===== src/rtl/dmem_port_arbiter.sv =====
// dmem_port_arbiter: shares the unified RAM data port between the core LSU (m0)
// and the loader/debug DMA (m1). One access per cycle, read data returned one
// cycle after the grant, bounded-burst fairness between the two masters.
module dmem_port_arbiter #(
    parameter int unsigned DATA_WIDTH = 32,
    parameter int unsigned ADDR_WIDTH = 16,
    parameter int unsigned MAX_BURST  = 4
) (
    input  logic                  clock,
    input  logic                  reset,

    input  logic                  m0_req,
    input  logic                  m0_we,
    input  logic [ADDR_WIDTH-1:0] m0_addr,
    input  logic [DATA_WIDTH-1:0] m0_wdata,
    output logic                  m0_gnt,
    output logic                  m0_rvalid,
    output logic [DATA_WIDTH-1:0] m0_rdata,

    input  logic                  m1_req,
    input  logic                  m1_we,
    input  logic [ADDR_WIDTH-1:0] m1_addr,
    input  logic [DATA_WIDTH-1:0] m1_wdata,
    output logic                  m1_gnt,
    output logic                  m1_rvalid,
    output logic [DATA_WIDTH-1:0] m1_rdata,

    output logic                  mem_wEn,
    output logic [ADDR_WIDTH-1:0] mem_addr,
    output logic [DATA_WIDTH-1:0] mem_wdata,
    input  logic [DATA_WIDTH-1:0] mem_rdata
);

    // Counter must hold 0..MAX_BURST inclusive.
    localparam int unsigned CNT_W = (MAX_BURST < 1) ? 1 : $clog2(MAX_BURST + 1);
    localparam logic [CNT_W-1:0] CNT_MAX = CNT_W'(MAX_BURST);
    localparam logic [CNT_W-1:0] CNT_ONE = CNT_W'(1);
    localparam logic [CNT_W-1:0] CNT_ZERO = '0;

    typedef enum logic [1:0] {
        IDLE = 2'd0,
        OWN0 = 2'd1,
        OWN1 = 2'd2
    } state_t;

    state_t           state;
    state_t           next_state;
    logic [CNT_W-1:0] burst_cnt;
    logic [CNT_W-1:0] next_cnt;
    logic             gnt0;
    logic             gnt1;
    logic             burst_open;
    logic [CNT_W-1:0] cnt_inc;

    // Current owner may keep the port while its burst budget is not used up.
    assign burst_open = (burst_cnt < CNT_MAX);
    assign cnt_inc    = burst_open ? (burst_cnt + CNT_ONE) : burst_cnt;

    // Ownership state and burst counter.
    always_ff @(posedge clock or posedge reset) begin
        if (reset) begin
            state     <= IDLE;
            burst_cnt <= CNT_ZERO;
        end else begin
            state     <= next_state;
            burst_cnt <= next_cnt;
        end
    end

    // Arbitration: grant decision and next ownership from requests and state.
    always_comb begin
        next_state = state;
        next_cnt   = burst_cnt;
        gnt0       = 1'b0;
        gnt1       = 1'b0;
        case (state)
            IDLE: begin
                if (m0_req) begin
                    gnt0       = 1'b1;
                    next_state = OWN0;
                    next_cnt   = CNT_ONE;
                end else if (m1_req) begin
                    gnt1       = 1'b1;
                    next_state = OWN1;
                    next_cnt   = CNT_ONE;
                end else begin
                    next_state = IDLE;
                    next_cnt   = CNT_ZERO;
                end
            end
            OWN0: begin
                if (m0_req && (!m1_req || burst_open)) begin
                    gnt0     = 1'b1;
                    next_cnt = cnt_inc;
                end else if (m1_req) begin
                    gnt1       = 1'b1;
                    next_state = OWN1;
                    next_cnt   = CNT_ONE;
                end else begin
                    next_state = IDLE;
                    next_cnt   = CNT_ZERO;
                end
            end
            OWN1: begin
                if (m1_req && (!m0_req || burst_open)) begin
                    gnt1     = 1'b1;
                    next_cnt = cnt_inc;
                end else if (m0_req) begin
                    gnt0       = 1'b1;
                    next_state = OWN0;
                    next_cnt   = CNT_ONE;
                end else begin
                    next_state = IDLE;
                    next_cnt   = CNT_ZERO;
                end
            end
            default: begin
                next_state = IDLE;
                next_cnt   = CNT_ZERO;
            end
        endcase
        // Nothing reaches the RAM while reset is held.
        if (reset) begin
            gnt0 = 1'b0;
            gnt1 = 1'b0;
        end
    end

    assign m0_gnt = gnt0;
    assign m1_gnt = gnt1;

    // RAM data port mux; idle port drives zeros.
    always_comb begin
        mem_wEn   = 1'b0;
        mem_addr  = '0;
        mem_wdata = '0;
        if (gnt0) begin
            mem_wEn   = m0_we;
            mem_addr  = m0_addr;
            mem_wdata = m0_wdata;
        end else if (gnt1) begin
            mem_wEn   = m1_we;
            mem_addr  = m1_addr;
            mem_wdata = m1_wdata;
        end
    end

    // m0 read return: capture RAM data at the end of the read grant cycle.
    always_ff @(posedge clock or posedge reset) begin
        if (reset) begin
            m0_rvalid <= 1'b0;
            m0_rdata  <= '0;
        end else begin
            m0_rvalid <= gnt0 & ~m0_we;
            if (gnt0 && !m0_we) begin
                m0_rdata <= mem_rdata;
            end
        end
    end

    // m1 read return: capture RAM data at the end of the read grant cycle.
    always_ff @(posedge clock or posedge reset) begin
        if (reset) begin
            m1_rvalid <= 1'b0;
            m1_rdata  <= '0;
        end else begin
            m1_rvalid <= gnt1 & ~m1_we;
            if (gnt1 && !m1_we) begin
                m1_rdata <= mem_rdata;
            end
        end
    end

endmodule


===== config.mk =====
export PLATFORM = ihp-sg13g2
export DESIGN_NAME = dmem_port_arbiter
export DESIGN_NICKNAME = d
export VERILOG_FILES = /design/src/rtl/dmem_port_arbiter.sv
export SDC_FILE = /design/constraint.sdc
export NUM_CORES = 1
export LEC_CHECK = 0
export BUFFER_PORTS_ARGS = -buffer_cell sg13g2_buf_2
export CAP_MARGIN = 25
export CELL_PAD_IN_SITES_DETAIL_PLACEMENT = 1
export CELL_PAD_IN_SITES_GLOBAL_PLACEMENT = 1
export CORE_MARGIN = 20
export CORE_UTILIZATION = 30
export DETAILED_ROUTE_END_ITERATION = 10
export PLACE_DENSITY = 0.82
export SLEW_MARGIN = 20
export SYNTH_ARGS = -nofsm -noshare
export SYNTH_HDL_FRONTEND = slang
export SYNTH_SLANG_ARGS = --single-unit

===== constraint.sdc =====
create_clock -name clock -period 2.28 [get_ports clock]
set_input_delay 0.342 -clock clock [delete_from_list [all_inputs] [get_ports clock]]
set_output_delay 0.342 -clock clock [all_outputs]
set_load 0.1 [all_outputs]

==> out/results.ini, run 1 <==
[logic_synthesis]
ys_types=21
ys_ff_latch=71
synth_compound_area_share_pct=8.72
synth_warnings=1
synthSimpleGateAreaFrac_pct=10.9
avgSynthCellArea_sq_um=18.5
synth_area_sq_um=6620
synth.area.mux_share_pct=17.6
syn_nets=491
synth_xor_area_share_pct=0.219
synth_comb_area_leader=multiplexers
ys_seq_area_share_pct=52.6
syn-instance-count=357

[placement]
hpwlAfterDp_um=19400
placed_cell_area_sq_um=9070
place_congestion=0.647
dp.cells=640
portBuffers=250
place_ws_ps=248

[critical_path]
startpoint_type=flip-flop
r2r_slack_ps=620
r2r-end=m0_rdata[19]
worstPathMaxFanout=8
r2r_start=burst_cnt[2]
endpoint=mem_wdata[6]
endpoint_kind=output port
crit_arrival_ps=1720
reg2reg_depth=8
path_class=flip-flop to output port
cp.required_ps=1940
startpoint=burst_cnt[2]

[finish]
fin_nets=796
multi_input_area_sq_um=2480
seq_area_sq_um=3480
drive_above_1_share_pct=42.0
design_area_sq_um=9920
syn2layout_area_growth_pct=49.9
final_cells=669
n_antenna_cell=0
fillers=1494

[global_routing]
grt_max_degree=17
grt_overflow=0
grt_pass1_wl_um=35200
antenna_found_initial=0
grt_pass1_vias=4146
grt_use_total_pct=9.03

[floorplan]
ios=251
start_util_pct=31.1
nWellTaps=0
die-area_sq_um=35500
fp.coreArea_sq_um=21300
dieHeight_um=188
rows=38
die_w_um=188

[timing]
maxSlewViolCount=0
fmax_ghz=0.484
fin_tns_setup_ps=0
grt_setup_unrepaired=no
drv_fanout=1
setup_viol=0
max_slew.worst_pin.slew_ps=409
worst_slew_margin_rel_pct=83.7
clock_skew_ps=5.13
fin_crit_ps=2070
finalCritPeriodShare_pct=90.6
hold_violations=0
worst_slack_ps=215

[route]
via_count=3853
drt_first_pass_iters=4
drt-wirelength-per-cell_um=36.6
drt-total-wl_um=24500
drt.antenna.violating_nets=0
drcViolationCount=0
dr.first_iter.drc_count=253
viasPerCell=5.76

[power_and_ir_drop]
power_density_nw_per_um2=569
switchingPower_mw=2.11
power_mw=5.65
p_clk_share_pct=27.0
seqPwrFrac_pct=38.3
internal_power_mw=3.54
ir_drop_v=0.0109
p_comb_share_pct=34.7
sw_frac_of_total_pct=37.3
p_leak_nw=721

[run_status]
violations=max-fanout violations
status=finished, violations left

[clock_network]
cts_root_buf=buf_8
path_clk_slew_ps=30
htreeDepth=4
cts_tree=done
clockBufferDepth=2
cts_buffers=17
insertion_delay_ps=290
cts.sinks=71

[worst_hold_path]
hold_path_class=primary input to flip-flop

[run]
maxCapViolCount=0

[layout make-up]
| type | instances | share of cell area [%] |
|---|---|---|
| Clock buffer | 17 | 7.56 |
| Clock inverter | 9 | 0.494 |
| Inverter | 54 | 2.96 |
| Multi-Input combinational cell | 199 | 25.0 |
| Sequential cell | 71 | 35.1 |
| Timing Repair Buffer | 319 | 28.9 |
[routing by layer]
metal / share of wire, % / wire length (um) / vias to the layer above / track usage [%]
Metal4: 2.4 / 575 / 0 / 0.337
Metal3: 42 / 10400 / 82 / 13.5
Metal1: - / - / 1920 / -
Metal5: 0 / 0 / - / 0
Metal2: 55 / 13500 / 1851 / 23.5
[per-stage QoR]
| stage | hold WS, ps | utilization (%) |
|---|---|---|
| after floorplan | 299 | - |
| after global placement | 302 | 42.6 |
| after global routing | 228 | 46.5 |
| after detailed placement | 310 | 42.6 |
| after CTS | 232 | 46.3 |
| final | 251 | 46.5 |
[repair_timing]
item | CTS | global route
hold buffers | 0 | 0
resized for setup | 0 | 0
setup endpoints to repair | 0 | 35
setup buffers | 0 | 3
[flip-flops by register name, summed over array words and instances (netlist names)]
name,count
m0_rdata,32
state,2
m1_rdata,32
m0_rvalid,1
burst_cnt,3
m1_rvalid,1
[logic make-up (layout without fill, tap and decap cells)]
group                     Yosys count  after routing
xor gates and xnor gates            1              1
DFF                                71             71
and+or+nand+nor                    72             72
AOI/OAI and AO/OA                  62             62
buffers and inverters              87            399
muxes                              64             64
[how the worst min path moves through the flow]
stage,start,endpoint,slack [ps],cells after the start
final,mem_rdata[16],m1_rdata[16],250,2
after global routing,mem_rdata[4],m0_rdata[4],230,2
after CTS,mem_rdata[5],m0_rdata[5],230,2
after detailed placement,m1_rdata[25],m1_rdata[25],310,1
after global placement,burst_cnt[2],burst_cnt[2],300,2
after floorplan,burst_cnt[1],burst_cnt[1],300,2
[worst max-delay path, stage by stage, from the launching register on]
cell and delay [ps]:
dfrbpq_1 190, buf_1 120, nand3_1 70, and2_1 230, buf_1 210, buf_1 160
nand4_1 150, o21ai_1 60, buf_2 240
[power groups by stage]
stage	clock network (mW)	logic [mW]	registers, mW
2_1_floorplan	0	0.526	3.08
3_3_place_gp	0	1.92	2.15
3_5_place_dp	0	1.94	2.16
4_1_cts	1.54	1.96	2.16
5_1_grt	1.59	2.02	2.18
6_report	1.52	1.96	2.16
[cell usage after synthesis, drive strengths merged]
master	count	share of area (%)
nor2b	3	0.41
a21oi	5	0.69
nand2b	3	0.41
nand4	49	8.1
buf	33	5.5
o21ai	52	7.1
a221oi	1	0.22
dfrbpq	71	53
inv	54	4.4
nand3	2	0.27
mux2	64	18
nor2	7	0.77
nor3	2	0.27
nand2	3	0.33
xnor2	1	0.22
a21o	1	0.19
and2	3	0.41
a22oi	3	0.49
[cell usage in the layout (no fill, tap or decap)]
master      n
buf_2     257
buf_4       3
nand2b_1    3
nand2_1     3
dfrbpq_1   71
nand3_1     2
o21ai_1    52
buf_1      55
buf_8       5
mux2_1     64
nor2b_1     3
nor3_1      2
and2_1      3
a21o_1      1
xnor2_1     1
nor2_1      7
buf_16     16
inv_1      63
a21oi_1     5
a221oi_1    1
a22oi_1     3
nand4_1    49
No activity file was read; power rests on OpenSTA's default activity.
==> run 2: changes to the inputs <==
--- a/config.mk
+++ b/config.mk
@@ -11,6 +11,7 @@
 export CELL_PAD_IN_SITES_GLOBAL_PLACEMENT = 1
 export CORE_MARGIN = 20
 export CORE_UTILIZATION = 30
+export CTS_BUF_LIST = sg13g2_buf_16
 export DETAILED_ROUTE_END_ITERATION = 10
 export PLACE_DENSITY = 0.82
 export SLEW_MARGIN = 20
==> run 2 against run 1 <==
The flow still finishes with violations (max-fanout violations). Hold slack better by 64 ps. Core utilization fell by 0.11 points. Final cell count decreased by 0.45%. Critical path depth shrank 1. Non-clock buffer count shrank 3. Count of clock-buffer cells in the layout unchanged. Sequential share of layout area is 0.084 points higher. Clock power barely moved. Sequential power about the same. Largest power group unchanged. Highest routed layer is now Metal5.
==> out/results.ini, run 2 (synthesis results as in run 1) <==
[worst_hold_path]
hp-start=m0_rdata[19]
hold_path_class=flip-flop to flip-flop

[global_routing]
grt_overflow=0
antenna_found_initial=0
grt_use_total_pct=8.92
grt_pass1_vias=4068
grt_max_degree=17
grt_pass1_wl_um=34800

[finish]
top_regs=m0_rdata x32, m1_rdata x32, burst_cnt x3
drive_above_1_share_pct=41.9
fillers=1480
fin_nets=793
syn2layout_area_growth_pct=49.5
layout_commonest_cell=buf_2
n_antenna_cell=0
final_cell_mix=257 x buf_2, 71 x dfrbpq_1, 64 x mux2_1
utilization_pct=46.4

[critical_path]
crit_buf_inv=3
r2r_start=burst_cnt[2]
endpoint_kind=output port
crit_cells=7
cp_cell_sequence=buf_1, nor2b_1, o21ai_1, buf_1, nand4_1, o21ai_1, buf_2
endpoint=mem_addr[0]
cp.required_ps=1940
startpoint=burst_cnt[2]
slowest_stage=o21ai_1
startpoint_type=flip-flop
path_class=flip-flop to output port
r2r_slack_ps=430
reg2reg_depth=6
crit_arrival_ps=1730
worstPathMaxFanout=8
r2r-end=m0_rdata[11]
cp_top_family=buffers and inverters
max_stage_delay_ps=370

[clock_network]
cts_setup_buffers=0
cts.sinks=71
path_clk_slew_ps=20
clockBufferDepth=2
insertion_delay_ps=210
cts_buffers=17
cts_tree=done
cts_resized=0
postCtsHoldBufs=0
htreeDepth=4
cts_root_buf=buf_16

[timing]
maxSlewViolCount=0
drv_fanout=1
clock_skew_ps=6.52
fin_crit_ps=2070
hold_violations=0
fmax_ghz=0.483
max_slew.worst_pin.slew_ps=451
finalCritPeriodShare_pct=90.8
setup_viol=0
grt_setup_unrepaired=no
worst_slew_margin_rel_pct=82.0
fin_tns_setup_ps=0

[floorplan]
fp.coreArea_sq_um=21300
start_util_pct=31.1
die-area_sq_um=35500
die_w_um=188
nWellTaps=0
dieHeight_um=188
rows=38
ios=251

[route]
viasPerCell=5.72
dr.first_iter.drc_count=198
drt_first_pass_iters=4
drt-wirelength-per-cell_um=36.1
drt.antenna.violating_nets=0
drcViolationCount=0
via_count=3810
drt-total-wl_um=24100

[power_and_ir_drop]
power_mw=5.65
power_density_nw_per_um2=571
p_leak_nw=724
ir_drop_v=0.00563

[run]
maxCapViolCount=0

[placement]
place_congestion=0.647
hpwlAfterDp_um=19400
portBuffers=250

[run_status]
violations=max-fanout violations
status=finished, violations left

run 2: changes by cell type in the layout (fill, tap and decap cells not counted), sizes merged:
| cell | change |
|---|---|
| buf | -3 |
run 2: worst min-delay path by stage:
stage / to / cells after the start
finish: m0_rdata[19] / 1
global route: m0_rdata[19] / 2
CTS: m1_rdata[11] / 2
detailed placement: m1_rdata[25] / 1
global placement: burst_cnt[2] / 2
floorplan: burst_cnt[1] / 2
run 2: layer usage:
metal / track usage [%] / up-vias / wire (um) / share of wire (%)
Metal5: 0 / - / 1 / 0.0042
Metal1: - / 1914 / - / -
Metal2: 23.5 / 1823 / 13400 / 56
Metal4: 0.200 / 2 / 442 / 1.8
Metal3: 13.2 / 71 / 10200 / 42
run 2: per-stage QoR:
step / hold slack [ps] / cells / setup WS (ps) / cell area, sq um
4_1_cts: 301 / 666 / 165 / 9890
2_1_floorplan: 299 / 357 / 262 / 6620
5_1_grt: 312 / 666 / 7.30 / 9890
3_3_place_gp: 302 / 640 / 308 / 9070
6_report: 314 / 666 / 210 / 9890
3_5_place_dp: 310 / 640 / 248 / 9070
run 2: area by class of cell:
class                           count  area (sq um)  share of cell area [%]
Sequential cell                    71          3480                    35.2
Timing Repair Buffer              316          2820                    28.5
Inverter                           54           294                    2.97
Multi-Input combinational cell    199          2480                    25.0
Clock buffer                       17           771                    7.80
Clock inverter                      9          49.0                   0.495
run 2: report_power, final:
part	switching, mW	internal (mW)
logic	1.51	0.433
clock network	0.457	1.09
registers	0.115	2.04
total	2.09	3.56
==> run 3: changes to the inputs <==
--- a/config.mk
+++ b/config.mk
@@ -14,6 +14,7 @@
 export CTS_BUF_LIST = sg13g2_buf_16
 export DETAILED_ROUTE_END_ITERATION = 10
 export PLACE_DENSITY = 0.82
+export REMOVE_ABC_BUFFERS = 1
 export SLEW_MARGIN = 20
 export SYNTH_ARGS = -nofsm -noshare
 export SYNTH_HDL_FRONTEND = slang
==> run 3 against run 2 <==
The run still ends with max-fanout violations unresolved. Register-to-register slack better by 100 ps. Global-route usage is 0.55 points lower. First-iteration DRC count up 25%. Non-clock buffer count down 5. Count of clock-buffer cells in the layout unchanged. Setup slack worse by 52 ps. Hold slack better by 1.2 ps. Sequential cell count is the same. Final cell count fell by 0.75%. Critical path depth increased by 1. Sequential share of layout area is 0.20 points higher. Die area unchanged.
==> out/results.ini, run 3 (synthesis results as in run 1) <==
[placement]
portBuffers=250
hpwlAfterDp_um=19100
place_congestion=0.651
place_ws_ps=281

[timing]
worst_slack_ps=157
maxSlewViolCount=0
finalCritPeriodShare_pct=93.1
hold_violations=0
setup_viol=0
grt_setup_unrepaired=no
clock_skew_ps=6.69
worst_slew_margin_rel_pct=76.9
max_slew.worst_pin.slew_ps=578
hold_ws_ps=316
fin_crit_ps=2120
drv_fanout=1
fmax_ghz=0.471

[floorplan]
die_w_um=188
rows=38
fp.coreArea_sq_um=21300
nWellTaps=0
ios=251
die-area_sq_um=35500
dieHeight_um=188
start_util_pct=31.1

[power_and_ir_drop]
p_comb_share_pct=34.6
internal_power_mw=3.56
p_clk_share_pct=26.9
power_mw=5.60
sw_frac_of_total_pct=36.5
seqPwrFrac_pct=38.5
power_density_nw_per_um2=569
switchingPower_mw=2.04
p_leak_nw=723
ir_drop_v=0.00779

[critical_path]
cp_cell_sequence=buf_1, nor2b_1, o21ai_1, buf_1, buf_1, nand4_1, o21ai_1, buf_2
crit_arrival_ps=1780
slowest_stage=buf_1
max_stage_delay_ps=250
cp.required_ps=1940
worstPathMaxFanout=8
cp_top_family=buffers and inverters
crit_buf_inv=4
path_class=flip-flop to output port
endpoint_kind=output port
crit_top_cell=buf_1
startpoint_type=flip-flop

[route]
drt.antenna.violating_nets=0
via_count=3790
drcViolationCount=0
drt-wirelength-per-cell_um=34.9
drt_first_pass_iters=4
drt-total-wl_um=23000
viasPerCell=5.73
dr.first_iter.drc_count=248

[finish]
layout_commonest_cell=buf_2
top_regs=m0_rdata x32, m1_rdata x32, burst_cnt x3
n_antenna_cell=0
utilization_pct=46.2
syn2layout_area_growth_pct=48.7
fin_nets=788
drive_above_1_share_pct=42.1
fillers=1501
final_cell_mix=256 x buf_2, 71 x dfrbpq_1, 64 x mux2_1

[global_routing]
gr-max-usage-layer=Metal2
grt_pass1_vias=4092
antenna_found_initial=0
grt_use_total_pct=8.37
grt_overflow=0
grt_pass1_wl_um=32800
grt_util_metal4_pct=0.0748
grt_use_metal2_pct=17.9
metal3_usage_pct=15.7
grt_max_degree=17

[clock_network]
cts_root_buf=buf_16
cts.sinks=71
postCtsHoldBufs=0
cts_resized=0
clockBufferDepth=2
insertion_delay_ps=210
path_clk_slew_ps=20
cts_tree=done
cts_setup_buffers=0
cts_buffers=17
htreeDepth=4

[run_status]
violations=max-fanout violations
status=finished, violations left

[run]
maxCapViolCount=0

[worst_hold_path]
hold_path_class=flip-flop to flip-flop

run 3: per-stage QoR:
step	std cells	TNS, ps	cell area [sq um]
3_3_place_gp	635	0	9020
5_1_grt	661	0	9840
4_1_cts	661	0	9840
3_5_place_dp	635	0	9020
6_report	661	0	9840
2_1_floorplan	324	-79290	6250
run 3: worst paths after layout:
kind / from / end / slack, ps / cells after the start
worst max-delay path: burst_cnt[2] / mem_wdata[17] / 160 / 8
worst min-delay path: m0_rdata[1] / m0_rdata[1] / 320 / 1
worst max register to register: burst_cnt[2] / m0_rdata[21] / 530 / 7
worst min register to register: m0_rdata[1] / m0_rdata[1] / 320 / 1
max in group asynchronous: reset / m1_rdata[30] / 900 / 6
min in group asynchronous: reset / m0_rdata[31] / 830 / 4
run 3: final cells by class:
cell class              instances  area, sq um  area share, %
multi-input cells             199         2480           25.2
inverters                      54          294           2.99
flip-flops and latches         71         3480           35.4
repair buffers                311         2770           28.1
clock buffers                  17          771           7.84
clock inverters                 9         49.0          0.498
run 3: per-layer routing:
metal   routed length, um  vias up
Metal5                  0        -
Metal4                230        0
Metal3              12200       56
Metal2              10600     1827
Metal1                  -     1907
run 3: power groups by stage:
stage | clock network, mW | registers (mW) | logic [mW]
4_1_cts | 1.52 | 2.16 | 1.94
3_5_place_dp | 0 | 2.16 | 1.93
6_report | 1.51 | 2.16 | 1.94
2_1_floorplan | 0 | 3.11 | 0.519
5_1_grt | 1.56 | 2.18 | 2.00
3_3_place_gp | 0 | 2.16 | 1.90
run 3: worst reg2reg max path, delay by kind of cell, from the launching register on:
kind                   cells  stage delay (ps)
AOI/OAI and AO/OA          1              220
muxes                      1              190
DFF                        1              220
buffers and inverters      3              600
and+or+nand+nor            2              390
